[src/rtl/bg_fetch_scheduler_if.sv]
// ---------------------------------------------------------------------------
// bg_fetch_scheduler_if
// VRAM read port between the background fetch scheduler and the VRAM arbiter.
//   vram_req   : read request, held until the cycle in which vram_ack is high
//   vram_addr  : byte address of the read; held stable while vram_req is high
//   vram_ack   : grant, vram_rdata is valid in the same cycle
//   vram_rdata : halfword at vram_addr with bit 0 cleared
// master = scheduler side, slave = arbiter / memory side.
// ---------------------------------------------------------------------------
interface bg_fetch_scheduler_if;
    logic        vram_req;
    logic [16:0] vram_addr;
    logic        vram_ack;
    logic [15:0] vram_rdata;

    modport master (
        output vram_req,
        output vram_addr,
        input  vram_ack,
        input  vram_rdata
    );

    modport slave (
        input  vram_req,
        input  vram_addr,
        output vram_ack,
        output vram_rdata
    );
endinterface

[src/rtl/bg_fetch_scheduler.sv]
// ---------------------------------------------------------------------------
// bg_fetch_scheduler
// Walks the enabled backgrounds of one pixel in ascending BG order. For each
// enabled BG it reads the screen entry, then the character byte holding the
// pixel, and presents the result to the BG data formatter for one cycle.
//
// Ports
//   clock, rst_n      : single clock, asynchronous active-low reset
//   pixel_go          : one-cycle start pulse (ignored while a pass is active)
//   bg_enable         : per-BG enable, latched on an accepted pixel_go
//   bg_palmode        : per-BG 256-color (1) / 16-color (0), latched likewise
//   px_row, px_col    : pixel position inside the tile, latched likewise
//   map_addr          : screen entry byte address of BG cur_bg (external mux)
//   char_base         : character base byte address of BG cur_bg (same mux)
//   cur_bg            : BG currently being fetched; selects the external mux
//   vram              : VRAM read port (master side)
//   out_valid, out_*  : formatter inputs, qualified by the out_valid strobe
//   busy              : a pass is active
//   done              : one-cycle end-of-pass pulse
//   overrun           : sticky, a pixel_go arrived while busy
// ---------------------------------------------------------------------------
module bg_fetch_scheduler (
    input  logic                 clock,
    input  logic                 rst_n,
    input  logic                 pixel_go,
    input  logic [3:0]           bg_enable,
    input  logic [3:0]           bg_palmode,
    input  logic [2:0]           px_row,
    input  logic [2:0]           px_col,
    input  logic [16:0]          map_addr,
    input  logic [16:0]          char_base,
    output logic [1:0]           cur_bg,
    bg_fetch_scheduler_if.master vram,
    output logic                 out_valid,
    output logic [1:0]           out_bgno,
    output logic [3:0]           out_paletteno,
    output logic [14:0]          out_data,
    output logic                 out_dot_sel,
    output logic                 out_palettemode,
    output logic                 out_bgused,
    output logic                 busy,
    output logic                 done,
    output logic                 overrun
);

    typedef enum logic [2:0] {
        IDLE,
        MAP_REQ,
        CHAR_REQ,
        EMIT,
        NEXT
    } state_t;

    state_t      state;
    state_t      state_nxt;

    // Fields latched at the start of a pass
    logic [3:0]  en_q;
    logic [3:0]  mode_q;
    logic [2:0]  row_q;
    logic [2:0]  col_q;

    // Fields latched from the screen entry
    logic [9:0]  tile;
    logic        hflip;
    logic        vflip;
    logic [3:0]  pal;

    logic [2:0]  first_sel;
    logic [2:0]  nxt_sel;
    logic [2:0]  r_eff;
    logic [2:0]  c_eff;
    logic        mode_cur;
    logic [16:0] char_addr;
    logic [7:0]  rd_byte;

    // Lowest enabled BG index >= from; result is {found, index}.
    function automatic logic [2:0] find_bg(input logic [3:0] en, input logic [2:0] from);
        logic [2:0] res;
        res = 3'b000;
        for (int i = 3; i >= 0; i--) begin
            if (en[i] && (3'(i) >= from)) begin
                res = {1'b1, 2'(i)};
            end
        end
        return res;
    endfunction

    assign first_sel = find_bg(bg_enable, 3'd0);
    assign nxt_sel   = find_bg(en_q, 3'(cur_bg) + 3'd1);

    assign mode_cur  = mode_q[cur_bg];
    assign r_eff     = vflip ? (3'd7 - row_q) : row_q;
    assign c_eff     = hflip ? (3'd7 - col_q) : col_q;

    // 16-color tiles are 32 bytes with two pixels per byte, so the column
    // contributes c/2 and c[0] later picks the nibble; 256-color tiles are
    // 64 bytes with one pixel per byte. The sum wraps at 17 bits.
    assign char_addr = mode_cur
        ? (char_base + 17'({tile, 6'b0}) + 17'({r_eff, 3'b0}) + 17'(c_eff))
        : (char_base + 17'({tile, 5'b0}) + 17'({r_eff, 2'b0}) + 17'(c_eff[2:1]));

    // The returned halfword is aligned; the odd byte sits in the upper half.
    assign rd_byte = char_addr[0] ? vram.vram_rdata[15:8] : vram.vram_rdata[7:0];

    always_ff @(posedge clock or negedge rst_n) begin
        if (!rst_n) begin
            state <= IDLE;
        end else begin
            state <= state_nxt;
        end
    end

    // Request and address are decoded from the state, so they stay asserted
    // and stable until the ack moves the state on, and fall the cycle after.
    always_comb begin
        state_nxt      = state;
        vram.vram_req  = 1'b0;
        vram.vram_addr = 17'd0;
        busy           = (state != IDLE);
        case (state)
            IDLE: begin
                if (pixel_go && first_sel[2]) begin
                    state_nxt = MAP_REQ;
                end
            end
            MAP_REQ: begin
                vram.vram_req  = 1'b1;
                vram.vram_addr = map_addr & 17'h1FFFE;
                if (vram.vram_ack) begin
                    state_nxt = CHAR_REQ;
                end
            end
            CHAR_REQ: begin
                vram.vram_req  = 1'b1;
                vram.vram_addr = char_addr;
                if (vram.vram_ack) begin
                    state_nxt = EMIT;
                end
            end
            EMIT: begin
                state_nxt = NEXT;
            end
            NEXT: begin
                state_nxt = nxt_sel[2] ? MAP_REQ : IDLE;
            end
            default: begin
                state_nxt = IDLE;
            end
        endcase
    end

    always_ff @(posedge clock or negedge rst_n) begin
        if (!rst_n) begin
            en_q            <= '0;
            mode_q          <= '0;
            row_q           <= '0;
            col_q           <= '0;
            cur_bg          <= '0;
            tile            <= '0;
            hflip           <= 1'b0;
            vflip           <= 1'b0;
            pal             <= '0;
            out_valid       <= 1'b0;
            out_bgno        <= '0;
            out_paletteno   <= '0;
            out_data        <= '0;
            out_dot_sel     <= 1'b0;
            out_palettemode <= 1'b0;
            out_bgused      <= 1'b0;
            done            <= 1'b0;
            overrun         <= 1'b0;
        end else begin
            out_valid <= 1'b0;
            done      <= 1'b0;

            // NEXT counts as busy, so a start in the done cycle is an overrun.
            if (pixel_go && (state != IDLE)) begin
                overrun <= 1'b1;
            end

            case (state)
                IDLE: begin
                    if (pixel_go) begin
                        en_q   <= bg_enable;
                        mode_q <= bg_palmode;
                        row_q  <= px_row;
                        col_q  <= px_col;
                        cur_bg <= first_sel[1:0];
                        done   <= ~first_sel[2];
                    end
                end
                MAP_REQ: begin
                    if (vram.vram_ack) begin
                        tile  <= vram.vram_rdata[9:0];
                        hflip <= vram.vram_rdata[10];
                        vflip <= vram.vram_rdata[11];
                        pal   <= vram.vram_rdata[15:12];
                    end
                end
                CHAR_REQ: begin
                    // Loading here makes the strobe and data visible in EMIT.
                    if (vram.vram_ack) begin
                        out_valid       <= 1'b1;
                        out_bgno        <= cur_bg;
                        out_paletteno   <= pal;
                        out_data        <= {7'd0, rd_byte};
                        out_dot_sel     <= mode_cur ? 1'b0 : c_eff[0];
                        out_palettemode <= mode_cur;
                        out_bgused      <= 1'b1;
                    end
                end
                EMIT: begin
                    // Registered so done is high during the final NEXT cycle.
                    done <= ~nxt_sel[2];
                end
                NEXT: begin
                    if (nxt_sel[2]) begin
                        cur_bg <= nxt_sel[1:0];
                    end
                end
                default: begin
                end
            endcase
        end
    end

endmodule

[src/flat_wrapper.sv]
// flat-port wrapper written by rule: the top's interface ports become plain ports
module bg_fetch_scheduler_flat 
  (clock, rst_n, pixel_go, bg_enable, bg_palmode, px_row, px_col, map_addr, char_base, cur_bg, out_valid, out_bgno, out_paletteno, out_data, out_dot_sel, out_palettemode, out_bgused, busy, done, overrun, vram_vram_req, vram_vram_addr, vram_vram_ack, vram_vram_rdata);
  bg_fetch_scheduler_if vram_i ();
  input  logic clock;
  input  logic rst_n;
  input  logic pixel_go;
  input  logic [3:0] bg_enable;
  input  logic [3:0] bg_palmode;
  input  logic [2:0] px_row;
  input  logic [2:0] px_col;
  input  logic [16:0] map_addr;
  input  logic [16:0] char_base;
  output logic [1:0] cur_bg;
  output logic out_valid;
  output logic [1:0] out_bgno;
  output logic [3:0] out_paletteno;
  output logic [14:0] out_data;
  output logic out_dot_sel;
  output logic out_palettemode;
  output logic out_bgused;
  output logic busy;
  output logic done;
  output logic overrun;
  output wire logic [$bits(vram_i.vram_req)-1:0] vram_vram_req;
  output wire logic [$bits(vram_i.vram_addr)-1:0] vram_vram_addr;
  input wire logic [$bits(vram_i.vram_ack)-1:0] vram_vram_ack;
  input wire logic [$bits(vram_i.vram_rdata)-1:0] vram_vram_rdata;
  assign vram_vram_req = vram_i.vram_req;
  assign vram_vram_addr = vram_i.vram_addr;
  assign vram_i.vram_ack = vram_vram_ack;
  assign vram_i.vram_rdata = vram_vram_rdata;
  bg_fetch_scheduler u_core (.clock(clock), .rst_n(rst_n), .pixel_go(pixel_go), .bg_enable(bg_enable), .bg_palmode(bg_palmode), .px_row(px_row), .px_col(px_col), .map_addr(map_addr), .char_base(char_base), .cur_bg(cur_bg), .vram(vram_i), .out_valid(out_valid), .out_bgno(out_bgno), .out_paletteno(out_paletteno), .out_data(out_data), .out_dot_sel(out_dot_sel), .out_palettemode(out_palettemode), .out_bgused(out_bgused), .busy(busy), .done(done), .overrun(overrun));
endmodule
[config.mk]
export PLATFORM = ihp-sg13g2
export DESIGN_NAME = bg_fetch_scheduler_flat
export DESIGN_NICKNAME = d
export VERILOG_FILES = /design/src/rtl/bg_fetch_scheduler_if.sv /design/src/rtl/bg_fetch_scheduler.sv /design/src/flat_wrapper.sv
export SDC_FILE = /design/constraint.sdc
export NUM_CORES = 1
export LEC_CHECK = 0
export BUFFER_PORTS_ARGS = -buffer_cell sg13g2_buf_2
export CAP_MARGIN = 20
export CORE_MARGIN = 18
export CORE_UTILIZATION = 35
export CTS_CLUSTER_SIZE = 5
export DETAILED_ROUTE_END_ITERATION = 8
export SLEW_MARGIN = 20
export SYNTH_ARGS = -nofsm -noshare
export SYNTH_HDL_FRONTEND = slang
export SYNTH_SLANG_ARGS = --single-unit
[constraint.sdc]
create_clock -name clock -period 7.4 [get_ports clock]
set_input_delay 1.48 -clock clock [delete_from_list [all_inputs] [get_ports clock]]
set_output_delay 1.48 -clock clock [all_outputs]
set_load 0.02 [all_outputs]
# After elaboration in Yosys (flattened, before gate mapping)
# Cells that the tools add are included.
# op_classes
add_sub_neg	9
n_mul	0
n_div	0
n_lt_le_gt_ge	5
eq_ne	9
shifts	0
mux	29
bitwise_logic	2
reduce_logical	15
# ops
cell	n
3-bit 2-to-1 mux	13
17-bit case mux with 2 select lines	1
17-bit by 15-bit adder with 17-bit output	1
17-bit by 16-bit adder with 17-bit output	1
17-bit by 2-bit adder with 17-bit output	1
17-bit by 3-bit adder with 17-bit output	1
17-bit by 5-bit adder with 17-bit output	1
17-bit by 6-bit adder with 17-bit output	1
17-bit 2-to-1 mux	1
3-bit case mux with 5 select lines	1
8-bit 2-to-1 mux	1
1-bit 2-to-1 mux	7
3-bit by 2-bit equality test with 1-bit output, second input constant	2
1-bit by 3-bit >= comparator with 1-bit output, first input constant	2
2-bit by 3-bit >= comparator with 1-bit output, first input constant	2
1-bit logical AND	6
2-bit != test, second input constant	3
2-bit AND reduction	3
3-bit AND reduction	2
3-bit subtractor, first input constant	2
2-bit 2-to-1 mux	2
2-bit by 1-bit != test with 1-bit output, second input constant	2
2-bit case mux with 2 select lines	1
2-bit by 1-bit adder with 3-bit output, second input constant	1
other kinds (10)	11
# word_totals
ff_bits	55
latchBits	0
mem_bits_rw	0
romBits	0
inputBits	68
out_inout_bits	48
word_cells	88
mem_count	0

# Depth between registers and ports, before layout
# Gate-level depths: netlist (run 1).
# logic_depth
word_depth	9
mapped_depth	15
depth_no_buf	13

# Least setup slack after synthesis (run 1)
# OpenSTA, ideal clock, no wires.
# synth_path
kind	input to output
start	input char_base[4]
end	output vram_vram_addr[16]
arrival_time_ns	3.249
required_time_ns	5.920
path_slack_ns	2.671
path_stages	14
n_path_buf	1
cell_sequence	buf_4 > a22oi_1 > nor3_1 > a221oi_1 > or4_1 > a21o_1 > a221oi_1 > or4_2 > nand3b_1 > a221oi_1 > a21oi_1 > o21ai_1 > o21ai_1 > nand3b_1
# synth_between
elab_chain_cells	5
word_cells_on_any_way	8
cone_classes	add/sub: 6; mux: 2
# synth_lines
element	line_no	source
start: declaration	flat_wrapper.sv:13	input logic [16:0] char_base;
17-bit by 15-bit adder with 17-bit output / 17-bit by 16-bit adder with 17-bit output (equally long branches)	bg_fetch_scheduler.sv:101, bg_fetch_scheduler.sv:100	
17-bit by 5-bit adder with 17-bit output / 17-bit by 6-bit adder with 17-bit output (equally long branches)	bg_fetch_scheduler.sv:101, bg_fetch_scheduler.sv:100	
17-bit by 2-bit adder with 17-bit output / 17-bit by 3-bit adder with 17-bit output (equally long branches)	bg_fetch_scheduler.sv:101, bg_fetch_scheduler.sv:100	
17-bit 2-to-1 mux *	bg_fetch_scheduler.sv:100	? (char_base + 17'({tile, 6'b0}) + 17'({r_eff, 3'b0}) + 17'(c_eff))
17-bit case mux with 2 select lines *	bg_fetch_scheduler.sv:121	case (state)
end: declaration	flat_wrapper.sv:26	output wire logic [$bits(vram_i.vram_addr)-1:0] vram_vram_addr;
# Mark *: on every way between the ends. The rest lies on a longest branch, timed or not.

# Worst setup path after layout (run 1)
# layout_path
start	input char_base[3]
end	output vram_vram_addr[16]
# Same word-level chain as after synthesis.

==> results of run 1 <==
kinds of logic after synthesis:
logic type / synth area share, %
xor+xnor: 8.57
buf+inv: 10.1
compound gates: 17.5
other cells: 0.0857
flops: 31.3
mux: 11.4
simple gates: 21.2
cell type report:
class                      instances  area, um^2  area share, %
clock buffer                       9         212           2.28
sequential                        54        2650           28.4
clock inverter                     2        10.9          0.117
timing repair buffer             157        1330           14.3
tie                                7        50.8          0.545
inverter                          20         109           1.17
multi-input combinational        455        4960           53.2
synth_stat cells, drive strengths merged (2+ instances only):
library cell / number
nand3: 8
and3: 2
nor3: 10
nor2: 42
inv: 20
o21ai: 64
a221oi: 11
a21oi: 53
buf: 63
nand2b: 15
dfrbpq: 54
nor2b: 23
a21o: 10
a22oi: 12
nand3b: 7
mux2: 51
nor4: 5
xnor2: 36
and2: 12
or2: 13
or4: 4
or3: 6
nand2: 55
xor2: 14
flip-flops by register name, summed over array words and instances, names as in the netlist:
name / cells
u_core.pal: 4
u_core.out_bgused: 1
u_core.mode_q: 4
u_core.out_data: 8
u_core.state: 3
u_core.vflip: 1
u_core.out_palettemode: 1
u_core.en_q: 3
u_core.col_q: 3
u_core.tile: 10
u_core.out_bgno: 2
u_core.hflip: 1
u_core.done: 1
u_core.out_paletteno: 4
u_core.out_dot_sel: 1
u_core.overrun: 1
u_core.cur_bg: 2
u_core.out_valid: 1
u_core.row_q: 3
power groups by stage:
stage                     combinational, mW  sequential (mW)  clock [mW]
after floorplan                       0.960            0.641           0
after global placement                 1.14            0.662           0
after detailed placement               1.17            0.668           0
after CTS                              1.18            0.665       0.166
after global routing                   1.29            0.679       0.176
final                                  1.17            0.662       0.162
stage by stage:
step           hold WS, ns  utilization [%]  power [mW]  setup slack, ns  instance area [um^2]
6_report             0.287             39.8        1.99             2.10                  9320
5_1_grt              0.291             39.8        2.15             1.87                  9320
4_1_cts              0.284             39.8        2.01             2.11                  9320
3_5_place_dp         0.274             38.8        1.84             2.12                  9100
3_3_place_gp         0.273             38.8        1.80             2.19                  9100
2_1_floorplan        0.273                -        1.60             2.67                  8510
per-layer routing:
metal	routed length (um)	part of all wire, %	global-route usage, %	vias to the layer above
Metal4	498	2.6	0	2
Metal1	-	-	-	2273
Metal2	9770	52	17.0	1946
Metal3	8640	46	11.1	107
Metal5	37	0.20	0	-
how the worst max path moves through the flow:
stage | depth (start not counted) | endpoint | slack (ns) | start
finish | 16 | vram_vram_addr[16] | 2.10 | char_base[3]
detailed placement | 16 | vram_vram_addr[16] | 2.12 | char_base[3]
CTS | 16 | vram_vram_addr[16] | 2.11 | char_base[3]
floorplan | 14 | vram_vram_addr[16] | 2.67 | char_base[4]
global placement | 16 | vram_vram_addr[16] | 2.19 | char_base[3]
global route | 16 | vram_vram_addr[16] | 1.87 | char_base[3]
==> impl_results.md, run 1 <==
- Ranking of synthesized cells by area: dfrbpq_1 31%, mux2_1 11%, o21ai_1 6.9%
- RSZ-0062 raised after global routing: no
- Seq/Total Area, Yosys: between 30% and 40%
- DR iter-0 viols: roughly 180
- Pins over their fanout limit: 0
- Largest net degree at the start of global routing: 9
- WS Path Type: in2out
- Setup-failing EPs final: 0
- Int Pwr: 1.20 mW
- CP Capture Type: output port
- Maximum fanout along the worst path: 8
- Synth Flop Type: dfrbpq_1
- Fin. Hold Viols: 0
- Clk sinks: 54
- Most frequent CP cell: a221oi_1
- Leading area contributor after synthesis: dfrbpq_1
- Yosys top cell area share: between 30% and 40%
- Startpoint Class: primary input
- Commonest non-fill, non-tap cells in the layout: 107 x buf_2, 64 x o21ai_1, 54 x dfrbpq_1
- Total core area: about 23000 um^2
- Final WL: between 15000 and 20000 um
- Max stage delay cell, worst path: a221oi_1
- Grt total ovfl: 0
- DIE WIDTH: 192 um
- Postcts setup bufs: 0
- Tightest Pin Transition: 0.356 ns
- Worst Reg-to-Reg Cells: 9
- CP max stage delay: roughly 0.28 ns
- Initial antenna violation count: 0
- Fin nets: around 770
- Slew headroom: between 80 and 90%
- GP Congestion: around 0.54
- Final HPWL DP: roughly 16000 um
- Post-synthesis cell count: ~590
- Hold path cells: 1
- CTS tree: done
- Ant diodes: 0
- Vias in the first global route: 4373
- Max-slew violation count: 0
- Placement Rows: 40
- WHS Endpoint: u_core.overrun$_DFFE_PN0P_
- Tcrit/Tclk final: between 70 and 80%
- Cts bufs inserted: 9
- Max-cap violations: 0
- Hold buffer count at CTS: 0
- DR vias: 4328
- Tapcells inserted: 0
- CTS root buf: buf_8
- Filler cell count in the final layout: 1515
- Fin cells: roughly 700
- Psw: between 0.7 and 0.8 mW
- # DRC: 0
- Power share of the combinational group: about three fifths
- GRT Util Overall: under 10%
- Die Height: 192 um
- Min cycle time layout: around 5.3 ns
- Clock transition at path regs: roughly 0.030 ns
- Setup TNS: 0 ns
- Area of the mapped netlist: 8460 um^2
- Sw frac: 39.7%
- Static Leak: around 920 nW
- R2r startpoint: u_core.cur_bg[0]$_DFFE_PN0P_
- Yosys warning count: 1
- R2r setup slk: 5.51 ns
- Clock Latency Late Sink: 0.18 ns
- Crit path DAT: about 3.8 ns
- Hold Crit Class: reg2reg
- Crit path max-delay family: compound AO/OA/AOI/OAI gates
- Pwr/cell area: about 210 nW/um^2
- Hold path start: u_core.overrun$_DFFE_PN0P_
- Commonest non-fill, non-tap cell in the layout: buf_2
- Die area: around 37000 um^2
- First-pass iteration count of the detailed router: 4
- Yosys reg bits: between 50 and 60
- Worst path bufs/invs: 3
- Post_cts resized: 0
- Boundary Pins: about 120
- Synth cell types: 38
- DR WL/cell: 26.9 um
- Max Root-Sink Buffers: 2
- Max Clock Skew: between 0.004 and 0.005 ns
- Outcome: finished clean
- Via density: 6.15
- Clock network power share: under 10%
- Sequential fraction of design power: between 30 and 40%
- # port buffers: 107
- Mapped Avg Cell Area: about 14 um^2
- First-pass GRT wire length: 29300 um
- Reg2reg end: u_core.out_data[1]$_DFFE_PN0P_
- Area Overhead vs Synth: 10.1%
- Maximum VDD drop: between 0.004 and 0.005 V
- DP Cell Count: roughly 690
- Antenna Nets Post-Route: 0
- Worst path required time: roughly 5.9 ns
- Cells along the critical path: buf_2 > buf_1 > a22oi_1 > nor3_1 > a221oi_1 > or4_1 > a21o_1 > a221oi_1 > or4_2 > nand3b_1 > a221oi_1 > a21oi_1 > o21ai_1 > o21ai_1 > nand3b_1 > buf_2
- Share of layout cells above drive strength 1: approximately 18%
- Max Fclk: ~190 MHz
- Initial core utilization: about 36%
- H-tree depth: 3
No activity file was read; power rests on OpenSTA's default activity.
==> inputs of run 2 (changes only) <==
==> constraint.sdc (replaced) <==
create_clock -name clock -period 5.33 [get_ports clock]
set_input_delay 1.066 -clock clock [delete_from_list [all_inputs] [get_ports clock]]
set_output_delay 1.066 -clock clock [all_outputs]
set_load 0.02 [all_outputs]
==> run 2 against run 1 <==
Die area is the same. Combinational power grew 38%. Critical path depth is the same. Via count shrank 0.44%. Final cell count is the same. Sequential cell count is the same. First-iteration DRC count is the same. Worst setup slack lost 1.2 ns. Sequential power grew 40%.
==> impl_results.md, run 2 (synthesized netlist as in run 1, its figures left out) <==
- Hold buffer count at CTS: 0 (unchanged)
- Clock Latency Late Sink: 0.18 ns (about the same)
- Most frequent CP cell: a221oi_1
- Metal3 Routed Length: 8790 um (+1.7%)
- Grt total ovfl: 0 (unchanged)
- Die area: 36700 um^2 (unchanged)
- # DRC: 0 (unchanged)
- Commonest non-fill, non-tap cells in the layout: 107 x buf_2, 64 x o21ai_1, 54 x dfrbpq_1
- Tcrit/Tclk final: 83.9%
- Outcome: finished clean
- Maximum VDD drop: 0.00967 V (+140%)
- Critical path startpoint: char_base[4]
- Die Height: 192 um (unchanged)
- Setup-failing EPs final: 0 (unchanged)
- Pins over their fanout limit: 0 (unchanged)
- Slew headroom: 86.1% (+0.35 points)
- Boundary Pins: 116 (unchanged)
- Tightest Pin Transition: 0.347 ns (-0.00876 ns)
- Clock transition at path regs: 0.03 ns (about the same)
- Cells along the critical path: buf_2 > buf_1 > a22oi_1 > nor3_1 > a221oi_1 > or4_1 > a21o_1 > a221oi_1 > or4_2 > nand3b_1 > a221oi_1 > a21oi_1 > o21ai_1 > o21ai_1 > nand3b_1 > buf_2
- Ant diodes: 0 (unchanged)
- Hold Crit Class: reg2reg
- Share of layout cells above drive strength 1: 17.9% (unchanged)
- RSZ-0062 raised after global routing: no
- CP endpoint: vram_vram_addr[16]
- GP Congestion: 0.529 (-1.3%)
- Final HPWL DP: 16000 um (+0.79%)
- Overall power: 2.77 mW (+39%)
- Initial antenna violation count: 0 (unchanged)
- Via density: 6.12 (-0.44%)
- Static Leak: 924 nW (about the same)
- GRT Util Overall: 7.03% (+0.17 points)
- Max Fclk: between 200 and 250 MHz
- First-pass iteration count of the detailed router: 4 (unchanged)
- Commonest non-fill, non-tap cell in the layout: buf_2
- Max Root-Sink Buffers: 2 (unchanged)
- Metal2 WL: 9930 um (+1.6%)
- Min cycle time layout: about 4.5 ns
- First-pass GRT wire length: 29700 um (+1.6%)
- Placement Rows: 40 (unchanged)
- Largest register by flop count: u_core.tile
- Antenna Nets Post-Route: 0 (unchanged)
- Metal4 WL: 397 um (-20%)
- R2r setup slk: 3.41 ns (-2.10 ns)
- Final WL: 19100 um (+0.89%)
- Tapcells inserted: 0 (unchanged)
- DIE WIDTH: 192 um (unchanged)
- Clk sinks: 54 (unchanged)
- Cts bufs inserted: 9 (unchanged)
- R2r startpoint: u_core.cur_bg[0]$_DFFE_PN0P_
- Post_cts resized: 0 (unchanged)
- Initial core utilization: 36.1% (unchanged)
- Setup TNS: 0 ns (unchanged)
- Hold WS: 0.285 ns (-0.00224 ns)
- Max reg flops: 10 (unchanged)
- Vias in the first global route: 4460 (+2.0%)
- Pwr/cell area: 297 nW/um^2 (+39%)
- Postcts setup bufs: 0 (unchanged)
- Crit path DAT: 3.40 ns (-0.42 ns)
- CTS tree: done
- DR vias: 4309 (-0.44%)
- Max Clock Skew: 0.00295 ns (-0.00161 ns)
- Fin nets: 772 (unchanged)
- Reg2reg end: u_core.out_data[0]$_DFFE_PN0P_
- CP max stage delay: 0.29 ns (about the same)
- Largest net degree at the start of global routing: 9 (unchanged)
- Fin. Hold Viols: 0 (unchanged)
- Area Overhead vs Synth: 10.1% (unchanged)
- # port buffers: 107 (unchanged)
- Total core area: 23400 um^2 (unchanged)
- DR WL/cell: 27.2 um (+0.89%)
- Max-slew violation count: 0 (unchanged)
- CTS root buf: buf_8
- Worst Reg-to-Reg Cells: 9 (unchanged)
- DR iter-0 viols: 176 (unchanged)
- Worst path required time: 4.26 ns (-1.66 ns)
- CP Capture Type: output port
- Maximum fanout along the worst path: 8 (unchanged)
- WS Path Type: in2out
- H-tree depth: 3 (unchanged)
- Max stage delay cell, worst path: a221oi_1
- Startpoint Class: primary input
- Largest regs: u_core.tile: 10 flops, u_core.out_data: 8 flops
- Max-cap violations: 0 (unchanged)
run 2: cell counts in the layout (fill, tap and decap cells not counted):
No cell type changed its count.
run 2: final cells by class:
cell class,instances,area (um^2)
clock buffers,9,212
clock inverters,2,10.9
fillers,1521,14100
inverters,20,109
multi-input cells,455,4960
flip-flops and latches,54,2650
tie cells,7,50.8
repair buffers,157,1330
run 2: through the flow:
stage                     area (um^2)  setup slack [ns]  std cells  util, %
after floorplan                  8510              1.43        599        -
after global placement           9100             0.941        693     38.8
after detailed placement         9100             0.884        693     38.8
after CTS                        9320             0.862        704     39.8
after global routing             9320             0.611        704     39.8
final                            9320             0.860        704     39.8
run 2: layer usage:
| layer | global-route usage (%) | vias up | part of all wire, % |
|---|---|---|---|
| Metal1 | - | 2276 | - |
| Metal3 | 11.4 | 84 | 46 |
| Metal4 | 0.0731 | 0 | 2.1 |
| Metal2 | 17.3 | 1949 | 52 |
| Metal5 | 0 | - | 0 |
run 2: critical path: cells and delay by family:
family	cells	cell delay, ns
AND/OR/NAND/NOR	5	0.81
AO/OA/AOI/OAI	8	1.10
buffers and inverters	3	0.41
run 2: power by group:
part,internal (mW),switching [mW]
clock,0.125,0.0971
combinational,0.737,0.883
sequential,0.803,0.124
run 2: worst min path at each step:
stage,start,endpoint,slack (ns),cells past startpoint
after CTS,u_core.overrun$_DFFE_PN0P_,u_core.overrun$_DFFE_PN0P_,0.29,1
after global placement,u_core.overrun$_DFFE_PN0P_,u_core.overrun$_DFFE_PN0P_,0.27,1
after global routing,u_core.overrun$_DFFE_PN0P_,u_core.overrun$_DFFE_PN0P_,0.30,1
after detailed placement,u_core.overrun$_DFFE_PN0P_,u_core.overrun$_DFFE_PN0P_,0.28,1
final,u_core.overrun$_DFFE_PN0P_,u_core.overrun$_DFFE_PN0P_,0.28,1
after floorplan,u_core.en_q[2]$_DFFE_PN0P_,u_core.en_q[2]$_DFFE_PN0P_,0.27,2
